<file path="config.mk">
export PLATFORM = asap7
export DESIGN_NAME = mem_access_stage
export DESIGN_NICKNAME = d
export VERILOG_FILES = /design/src/rtl/mem_access_stage.sv
export SDC_FILE = /design/constraint.sdc
export NUM_CORES = 1
export LEC_CHECK = 0
export ABC_AREA = 1
export BUFFER_PORTS_ARGS = -buffer_cell BUFx2_ASAP7_75t_R
export CAP_MARGIN = 30
export CORE_MARGIN = 1
export CORE_UTILIZATION = 45
export CORNER = TC
export CTS_BUF_LIST = BUFx8_ASAP7_75t_R
export DETAILED_ROUTE_END_ITERATION = 8
export GPL_ROUTABILITY_DRIVEN = 1
export HOLD_SLACK_MARGIN = 3.0
export PLACE_DENSITY = 0.7
export SYNTH_ARGS = -nofsm -noshare
export SYNTH_HDL_FRONTEND = slang
export SYNTH_SLANG_ARGS = --single-unit
</file>
<file path="constraint.sdc">
# times in ps, capacitances in fF
create_clock -name clk -period 480 [get_ports clk]
set_input_delay 72 -clock clk [delete_from_list [all_inputs] [get_ports clk]]
set_output_delay 72 -clock clk [all_outputs]
set_load 2 [all_outputs]
</file>
<file path="src/rtl/mem_access_stage.sv">
// ============================================================================
// mem_access_stage : load/store stage with req/ack memory handshake and timeout
// Optional: MEM_FWD_EN forwards the last acked store to a matching load
// Rev 1.0
// ============================================================================
`default_nettype none

module mem_access_stage #(
  parameter int TIMEOUT_CYCLES = 15,
  parameter int CNT_W          = 8
) (
  input  logic        clk,
  input  logic        rest,
  input  logic [15:0] Controll_Signal_In,
  input  logic [15:0] Read1_In,
  input  logic [15:0] AluOrMem_In,
  input  logic [3:0]  Rd_In,
  input  logic        Mem_Ack,
  input  logic [15:0] Mem_RData,
  output logic        Mem_Req,
  output logic        Mem_We,
  output logic [15:0] Mem_Addr,
  output logic [15:0] Mem_WData,
  output logic        Stall_Out,
  output logic [15:0] Controll_Signal_Out,
  output logic [15:0] WB_Data_Out,
  output logic [3:0]  Rd_Out,
  output logic        Valid_Out,
  output logic        Err_Out
);

  typedef enum logic [0:0] {
    S_IDLE   = 1'b0,
    S_ACCESS = 1'b1
  } state_e;

  localparam logic [CNT_W-1:0] C_TO_LAST = CNT_W'(TIMEOUT_CYCLES - 1);
  localparam logic [CNT_W-1:0] C_CNT_MAX = '1;

  state_e             state_q;
  logic [CNT_W-1:0]   cnt_q;
  logic [15:0]        ctrl_q;
  logic [3:0]         rd_q;
  logic               req_q, we_q, valid_q, err_q;
  logic [15:0]        addr_q, wdata_q, ctrl_out_q, wb_q;
  logic [3:0]         rd_out_q;

  logic w_mem_read, w_mem_write, w_memop, w_timeout, w_fwd_hit;
  logic [15:0] w_idle_wb;

  assign w_mem_read  = Controll_Signal_In[0];
  assign w_mem_write = Controll_Signal_In[1];
  assign w_memop     = w_mem_read | w_mem_write;
  assign w_timeout   = (cnt_q == C_TO_LAST);

`ifdef MEM_FWD_EN
  logic [15:0] ls_addr_q, ls_data_q;
  logic        ls_valid_q;

  // Only a pure load may hit; a read+write word is a store and must go out.
  assign w_fwd_hit = ls_valid_q && w_mem_read && !w_mem_write &&
                     (AluOrMem_In == ls_addr_q);
  assign w_idle_wb = (w_fwd_hit && Controll_Signal_In[3]) ? ls_data_q : AluOrMem_In;

  always_ff @(posedge clk) begin
    if (rest) begin
      ls_valid_q <= 1'b0;
      ls_addr_q  <= '0;
      ls_data_q  <= '0;
    end else if (state_q == S_ACCESS && Mem_Ack && we_q) begin
      ls_valid_q <= 1'b1;
      ls_addr_q  <= addr_q;
      ls_data_q  <= wdata_q;
    end
  end
`else
  assign w_fwd_hit = 1'b0;
  assign w_idle_wb = AluOrMem_In;
`endif

  always_comb begin
    Stall_Out = 1'b0;
    case (state_q)
      S_IDLE:   Stall_Out = w_memop && !w_fwd_hit;
      S_ACCESS: Stall_Out = !Mem_Ack && !w_timeout;
      default:  Stall_Out = 1'b0;
    endcase
  end

  always_ff @(posedge clk) begin
    if (rest) begin
      state_q    <= S_IDLE;
      cnt_q      <= '0;
      ctrl_q     <= '0;
      rd_q       <= '0;
      req_q      <= 1'b0;
      we_q       <= 1'b0;
      addr_q     <= '0;
      wdata_q    <= '0;
      ctrl_out_q <= '0;
      wb_q       <= '0;
      rd_out_q   <= '0;
      valid_q    <= 1'b0;
      err_q      <= 1'b0;
    end else begin
      case (state_q)
        S_IDLE: begin
          if (w_memop && !w_fwd_hit) begin
            req_q   <= 1'b1;
            we_q    <= w_mem_write;
            addr_q  <= AluOrMem_In;
            wdata_q <= Read1_In;
            ctrl_q  <= Controll_Signal_In;
            rd_q    <= Rd_In;
            valid_q <= 1'b0;
            cnt_q   <= '0;
            state_q <= S_ACCESS;
          end else begin
            ctrl_out_q <= Controll_Signal_In;
            wb_q       <= w_idle_wb;
            rd_out_q   <= Rd_In;
            valid_q    <= 1'b1;
          end
        end
        S_ACCESS: begin
          if (Mem_Ack) begin
            req_q      <= 1'b0;
            valid_q    <= 1'b1;
            ctrl_out_q <= ctrl_q;
            rd_out_q   <= rd_q;
            wb_q       <= ctrl_q[3] ? Mem_RData : addr_q;
            state_q    <= S_IDLE;
          end else if (w_timeout) begin
            // Abandoned access retires as a bubble-like result that cannot write back.
            req_q      <= 1'b0;
            err_q      <= 1'b1;
            valid_q    <= 1'b1;
            ctrl_out_q <= ctrl_q & ~16'h0004;
            rd_out_q   <= rd_q;
            wb_q       <= '0;
            state_q    <= S_IDLE;
          end else if (cnt_q != C_CNT_MAX) begin
            cnt_q <= cnt_q + 1'b1;
          end
        end
        default: state_q <= S_IDLE;
      endcase
    end
  end

  assign Mem_Req             = req_q;
  assign Mem_We              = we_q;
  assign Mem_Addr            = addr_q;
  assign Mem_WData           = wdata_q;
  assign Controll_Signal_Out = ctrl_out_q;
  assign WB_Data_Out         = wb_q;
  assign Rd_Out              = rd_out_q;
  assign Valid_Out           = valid_q;
  assign Err_Out             = err_q;

endmodule

`default_nettype wire

</file>
==> results.json, run 1 <==
{
  "cts_root_buf": "BUFx8",
  "pin_count": 144,
  "overflow": 0,
  "drt_iter0_drc": 92,
  "hold_buffers": 0,
  "path_buf_inv": 1,
  "routed_wl_um": 1540,
  "drive_above_1_share_pct": 47.0,
  "grt_setup_unrepaired": "no",
  "cap_violations": 0,
  "cts.sink_count": 100,
  "synth_area_leader_cell": "DFFHQNx1",
  "dpl.hpwl_um": 1160,
  "grt_pass1_vias": 5376,
  "fin_util_pct": 53.2,
  "finalMaxSlewViolations": 0,
  "cts_max_path_buffers": 2,
  "fin_total_pwr_uw": 643,
  "path_cells": "OA21x2, AO21x2, BUFx2",
  "post_dp_cell_area_um2": 88.4,
  "pwr_density_cell_nw_per_um2": 7080,
  "dieArea_um2": 232,
  "initial_core_util_pct": 46.1,
  "cts_tree": "built",
  "yosysMostFrequentCell": "INVx1",
  "crit_slowest_cell": "DFFHQNx2",
  "setup_viol": 0,
  "grt_max_degree": 70,
  "critPathKind": "reg2out",
  "die_y_um": 15.2,
  "port_buffers": 143,
  "fill_cells": 898,
  "syn_area_um2": 78.7,
  "wl_per_cell_um": 1.83,
  "core_um2": 171,
  "worst_slew_pin_slew_ps": 130,
  "relSlewSlack_pct": 59.3,
  "stdcell_area_um2": 90.8,
  "synth.avg_cell_area_um2": 0.127,
  "synth.distinct_cells": 28,
  "row_count": 48,
  "max_stage_delay_ps": 100,
  "period_needed_ps": 365,
  "seq_area_frac_synth_pct": 37.0,
  "vdd_ir_drop_max_mv": 2.15,
  "synthTopCellsByCount": "INVx1 (101), DFFHQNx1 (100), OA21x2 (72), NOR2x1 (45), OAI21x1 (45)",
  "hp-class": "in2reg",
  "drt-vias-per-instance": 6.38,
  "cts_resized": 0,
  "timing.fmax_mhz": 2740,
  "route.detailed.drc": 0,
  "synth.area.top_cells": "DFFHQNx1 (37%), OA21x2 (9.3%), NOR2x2 (7.2%), OAI21x1 (6.7%), INVx1 (5.6%)",
  "synth_warnings": 1,
  "crit_family": "compound AO/OA/AOI/OAI gates",
  "ys_async_sr_fraction_pct": 0,
  "status": "completed",
  "syn_inst": 621,
  "nets": 813,
  "yosys.area.top_type_share_pct": 37.0,
  "arrival_ps": 293,
  "finalHoldViolCount": 0,
  "clock_skew_ps": 3.51,
  "die_x_um": 15.2,
  "grt_pass1_wl_um": 2530,
  "htreeDepth": 3,
  "hold_ws_ps": 37.6,
  "diodes": 0,
  "syn_nets": 692,
  "vias": 5380,
  "post-cts-setup-buffers": 0,
  "place.gp.congestion": 0.578,
  "cts_buffers": 9,
  "multiInputGateArea_um2": 40.3,
  "drtAntennaViolNets": 0,
  "p_leak_nw": 74.9,
  "worstPathMaxFanout": 19,
  "whs_path_depth": 2,
  "clk_latency_ps": 55,
  "synth_ff_type": "DFFHQNx1",
  "regArea_um2": 29.2,
  "critPathRequiredTime_ps": 408,
  "worst-path-stages": 3,
  "reg2regPathDepth": 6,
  "period_share_pct": 76.0,
  "ys_ff_latch": 100,
  "crit_path_end_kind": "output pin",
  "tns_ps": 0,
  "clk_pin_slew_ps": 21,
  "syn_to_final_growth_pct": 15.4,
  "grt_use_total_pct": 8.34,
  "firstDrtPassIters": 3,
  "crit_path_start_kind": "register"
}
-- routing by layer --
layer	share of wire [%]	GRT usage, %	up-vias	wire length [um]
M7	0	0	-	0
M6	0	0	0	0
M5	4.4	2.86	0	68
M4	9.6	3.01	78	148
M3	46	16.3	279	712
M2	40	18.6	2819	615
M1	-	-	2204	-
-- power by group --
group          switching (mW)  leakage, nW  total [mW]  internal, mW
sequential             0.0158         22.7       0.293         0.277
combinational          0.0996         49.3       0.185        0.0857
clock                  0.0889         2.89       0.165        0.0763
-- area by class of cell --
cell class                      instances  share of cell area, %
Inverter                              106                   5.26
Sequential cell                       100                   32.1
Timing Repair Buffer                  152                   12.5
Clock buffer                           10                   1.93
Tap cell                               96                   3.08
Clock inverter                          6                  0.738
Multi-Input combinational cell        373                   44.4
-- flip-flops by register name, summed over array words and instances (netlist names) --
name	cells
state_q	1
Mem_WData	16
Err_Out	1
Controll_Signal_Out	16
Valid_Out	1
cnt_q	8
rd_q	4
Mem_Req	1
Mem_Addr	16
WB_Data_Out	16
Rd_Out	4
ctrl_q	16
-- through the flow --
step,std cells,worst slack [ps]
finish,843,115
global route,843,104
CTS,843,113
detailed placement,827,129
global placement,827,137
floorplan,621,208
-- cells in the final DEF (no fill, tap or decap), types with 2 or more instances in the layout --
| cell | instances |
|---|---|
| INVx1 | 101 |
| OAI22x1 | 16 |
| AND2x2 | 34 |
| AND2x4 | 11 |
| NOR2x1 | 45 |
| BUFx8 | 10 |
| DFFHQNx1 | 99 |
| NOR2x2 | 39 |
| AO21x1 | 39 |
| NAND2x2 | 3 |
| INVx3 | 3 |
| BUFx6f | 2 |
| BUFx3 | 7 |
| INVx2 | 4 |
| NAND2x1 | 29 |
| OAI21x1 | 45 |
| OA21x2 | 72 |
| AOI21x1 | 18 |
| INVx4 | 3 |
| OA211x2 | 16 |
| BUFx2 | 143 |
-- path summary, 6_finish.rpt --
kind                                  start           end  slack, ps
worst max register to register      state_q      cnt_q[3]        127
worst max-delay path                state_q     Stall_Out        115
worst min register to register    ctrl_q[2]     ctrl_q[2]         56
worst min-delay path            Read1_In[0]  Mem_WData[0]         38
-- cells by family (layout without fill, tap and decap cells) --
family          Yosys count  count (layout)  share of synthesized area, %
compound gates          208             208                          28.6
flops                   100             100                          37.0
simple gates            165             165                          22.6
buf+inv                 148             274                          11.7
-- worst register-to-register path: stages (launching register included) --
cell	delay (ps)
DFFHQNx2	97
OA21x2	60
BUFx3	57
NOR3x2	54
NOR2x2	39
NAND2x1	18
AOI21x1	15
Power figures use the tool's default switching activity.
==> run 2: changes to the inputs <==
==> constraint.sdc (replaced) <==
# times in ps, capacitances in fF
create_clock -name clk -period 350 [get_ports clk]
set_input_delay 52.5 -clock clk [delete_from_list [all_inputs] [get_ports clk]]
set_output_delay 52.5 -clock clk [all_outputs]
set_load 2 [all_outputs]
==> results.json, run 2 (same netlist as run 1, synthesis figures left out) <==
{
  "fin_total_pwr_uw": 877,
  "hold_ws_ps": 19.3,
  "drt-vias-per-instance": 6.43,
  "row_count": 48,
  "status": "completed",
  "grt_setup_unrepaired": "no",
  "path_cells": "INVx4, NAND2x2, NOR2x2, NAND2x2, AO21x2, BUFx2",
  "finalMaxSlewViolations": 0,
  "cap_violations": 0,
  "cts_buffers": 9,
  "relSlewSlack_pct": 68.2,
  "pin_count": 144,
  "diodes": 0,
  "clk_pin_slew_ps": 19,
  "die_x_um": 15.2,
  "hold_buffers": 0,
  "drt_iter0_drc": 93,
  "cts_resized": 0,
  "final_cell_mix": "BUFx2 (143), INVx1 (101), DFFHQNx1 (99), OA21x2 (72)",
  "arrival_ps": 277,
  "finalHoldViolCount": 0,
  "post_dp_cell_area_um2": 89.3,
  "cts_tree": "built",
  "critPathKind": "reg2out",
  "place.gp.congestion": 0.561,
  "p_leak_nw": 76.0,
  "cts_max_path_buffers": 2,
  "drtAntennaViolNets": 0,
  "nets": 820,
  "port_buffers": 143,
  "hp-class": "in2reg",
  "max_stage_delay_ps": 74,
  "grt_use_total_pct": 8.33,
  "setup_viol": 0,
  "clock_skew_ps": 2.95,
  "worstPathMaxFanout": 12,
  "post-cts-setup-buffers": 0,
  "dp_slack_ps": 44.3,
  "firstDrtPassIters": 2,
  "vdd_ir_drop_max_mv": 2.62,
  "syn_to_final_growth_pct": 16.1,
  "crit_path_end_kind": "output pin",
  "htreeDepth": 3,
  "timing.fmax_mhz": 3030,
  "crit_slowest_cell": "DFFHQNx1",
  "tns_ps": 0,
  "cts.sink_count": 100,
  "clk_latency_ps": 55,
  "route.detailed.drc": 0,
  "routed_wl_um": 1550,
  "stdcell_area_um2": 91.4,
  "die_y_um": 15.2,
  "finalWorstSetupSlack_ps": 20.0,
  "initial_core_util_pct": 46.1,
  "worst_slew_pin_slew_ps": 102,
  "crit_path_start_kind": "register",
  "pwr_density_cell_nw_per_um2": 9600,
  "crit_top_cell": "NAND2x2",
  "grt_pass1_vias": 5385,
  "period_share_pct": 94.3,
  "vias": 5457,
  "cts_root_buf": "BUFx8",
  "grt_pass1_wl_um": 2490,
  "overflow": 0,
  "wl_per_cell_um": 1.82,
  "final_common_cell": "BUFx2",
  "grt_max_degree": 37,
  "dpl.hpwl_um": 1140,
  "dieArea_um2": 232,
  "core_um2": 171,
  "critPathRequiredTime_ps": 298,
  "period_needed_ps": 330,
  "drive_above_1_share_pct": 47.4
}
## run 2: path summary, 6_finish.rpt
| path | endpoint | cells after the start | slack, ps | start |
|---|---|---|---|---|
| setup / recovery | Stall_Out | 6 | 20 | cnt_q[2] |
| hold reg to reg | ctrl_q[2] | 1 | 56 | ctrl_q[2] |
| hold / removal | Mem_WData[2] | 2 | 19 | Read1_In[2] |
| setup reg to reg | cnt_q[1] | 6 | 46 | state_q |
## run 2: cell type report
type	count	area [um^2]
fill	902	79.4
clock inverter	5	0.350
inverter	106	4.78
sequential	100	29.2
tap	96	2.80
clock buffer	10	1.75
multi-input combinational	373	40.3
timing repair buffer	159	12.2
## run 2: stage by stage
stage | utilization, % | instances
final | 53.5 | 849
after floorplan | - | 621
after CTS | 53.5 | 849
after global routing | 53.5 | 849
after global placement | 52.3 | 834
after detailed placement | 52.3 | 834
## run 2: worst max-delay path, delay by kind of cell, from the launching register on
kind	cells	cell delay, ps
flip-flops	1	74
AND/OR/NAND/NOR	3	45
AO/OA/AOI/OAI	1	46
buffers and inverters	2	52
## run 2: power breakdown
part / internal (mW) / switching, mW
Clock: 0.102 / 0.115
Sequential: 0.380 / 0.0183
Combinational: 0.120 / 0.141
Total: 0.603 / 0.274
## run 2: metal layers
layer | routed length [um] | GRT usage (%)
M2 | 614 | 18.6
M5 | 73 | 3.52
M3 | 713 | 15.9
M6 | 0 | 0
M4 | 144 | 2.73
M7 | 0 | 0
==> run 3: changes to the inputs <==
--- a/config.mk
+++ b/config.mk
@@ -7,15 +7,16 @@
 export LEC_CHECK = 0
 export ABC_AREA = 1
 export BUFFER_PORTS_ARGS = -buffer_cell BUFx2_ASAP7_75t_R
-export CAP_MARGIN = 30
+export CAP_MARGIN = 10
 export CORE_MARGIN = 1
 export CORE_UTILIZATION = 45
 export CORNER = TC
 export CTS_BUF_LIST = BUFx8_ASAP7_75t_R
+export CTS_CLUSTER_DIAMETER = 15
 export DETAILED_ROUTE_END_ITERATION = 8
 export GPL_ROUTABILITY_DRIVEN = 1
 export HOLD_SLACK_MARGIN = 3.0
-export PLACE_DENSITY = 0.7
+export PLACE_DENSITY = 0.73
 export SYNTH_ARGS = -nofsm -noshare
 export SYNTH_HDL_FRONTEND = slang
 export SYNTH_SLANG_ARGS = --single-unit
==> results.json, run 3 (same netlist as run 1, synthesis figures left out) <==
{
  "status": "completed",
  "syn_to_final_growth_pct": 16.2,
  "cts_tree": "built",
  "critPathRequiredTime_ps": 393,
  "grt_use_total_pct": 8.47,
  "cts_buffers": 9,
  "wl_per_cell_um": 1.87,
  "p_leak_nw": 75.9,
  "diodes": 0,
  "critPathKind": "reg2reg",
  "pin_count": 144,
  "grt_max_degree": 58,
  "htreeDepth": 3,
  "clock_skew_ps": 3.13,
  "hp-class": "in2reg",
  "max_stage_delay_ps": 83,
  "vdd_ir_drop_max_mv": 2.69,
  "final_common_cell": "BUFx2",
  "crit_slowest_cell": "DFFHQNx2",
  "arrival_ps": 361,
  "timing.fmax_mhz": 3150,
  "setup_viol": 0,
  "finalMaxSlewViolations": 0,
  "path_cells": "OA21x2, AO21x2, BUFx10, AND2x2, NOR2x2",
  "pwr_density_cell_nw_per_um2": 9740,
  "drtAntennaViolNets": 0,
  "cts_resized": 0,
  "cap_violations": 0,
  "period_share_pct": 90.8,
  "overflow": 0,
  "finalHoldViolCount": 0,
  "core_um2": 171,
  "vias": 5486,
  "clk_latency_ps": 56,
  "route.detailed.drc": 0,
  "worstPathMaxFanout": 57,
  "drt-vias-per-instance": 6.48,
  "routed_wl_um": 1580,
  "hold_ws_ps": 17.6,
  "relSlewSlack_pct": 60.4,
  "drt_iter0_drc": 115,
  "firstDrtPassIters": 4,
  "final_cell_mix": "BUFx2 (143), INVx1 (100), DFFHQNx1 (99), OA21x2 (72)",
  "nets": 817,
  "worst_slew_pin_slew_ps": 127,
  "dp_slack_ps": 57.2,
  "crit_path_start_kind": "register",
  "cts_max_path_buffers": 2,
  "period_needed_ps": 318,
  "grt_setup_unrepaired": "no",
  "place.gp.congestion": 0.553,
  "fin_util_pct": 53.6,
  "tns_ps": 0,
  "cts.sink_count": 100,
  "crit_path_end_kind": "register",
  "initial_core_util_pct": 46.1,
  "clk_pin_slew_ps": 20,
  "port_buffers": 143,
  "drive_above_1_share_pct": 47.4,
  "dieArea_um2": 232,
  "row_count": 48,
  "die_y_um": 15.2,
  "grt_pass1_vias": 5401,
  "dpl.hpwl_um": 1180,
  "hold_buffers": 0,
  "grt_pass1_wl_um": 2540,
  "finalWorstSetupSlack_ps": 32.3,
  "cts_root_buf": "BUFx8",
  "fin_total_pwr_uw": 891,
  "post-cts-setup-buffers": 0,
  "die_x_um": 15.2
}
[run 3: power breakdown]
group	leakage, nW	internal, mW	switching (mW)
sequential	22.7	0.380	0.0196
clock	3.07	0.107	0.126
combinational	50.1	0.119	0.140
[run 3: routing by layer]
layer  part of all wire [%]  GRT usage [%]  wire length, um  vias to the layer above
M7                        0              0                0                        -
M6                        0              0                0                        0
M5                      4.9           3.11               77                        0
M4                       10           3.14              163                       81
M3                       46           16.1              733                      288
M2                       38           19.2              609                     2905
M1                        -              -                -                     2212
[run 3: cell type report]
| type | count | area (um^2) |
|---|---|---|
| clock buffers | 10 | 1.75 |
| clock inverters | 6 | 0.773 |
| fillers | 906 | 79.3 |
| inverters | 106 | 4.78 |
| multi-input cells | 373 | 40.3 |
| flip-flops and latches | 100 | 29.2 |
| well taps | 96 | 2.80 |
| repair buffers | 156 | 11.9 |
[run 3: critical path, delay by kind of cell, from the launching register on]
family	cells	cell delay, ps
flip-flops	1	83
buffers and inverters	1	37
AND/OR/NAND/NOR	2	56
AO/OA/AOI/OAI	2	94
[run 3: per-stage QoR]
stage / instance area [um^2] / instances
global route: 91.5 / 847
detailed placement: 89.0 / 831
finish: 91.5 / 847
CTS: 91.5 / 847
floorplan: 78.7 / 621
global placement: 89.0 / 831
[run 3: path summary, 6_finish.rpt]
check	start	to	slack, ps	cells past startpoint
setup / recovery	state_q	WB_Data_Out[7]	32	5
hold / removal	Read1_In[12]	Mem_WData[12]	18	2
setup reg to reg	state_q	WB_Data_Out[7]	32	5
hold reg to reg	ctrl_q[2]	ctrl_q[2]	55	1
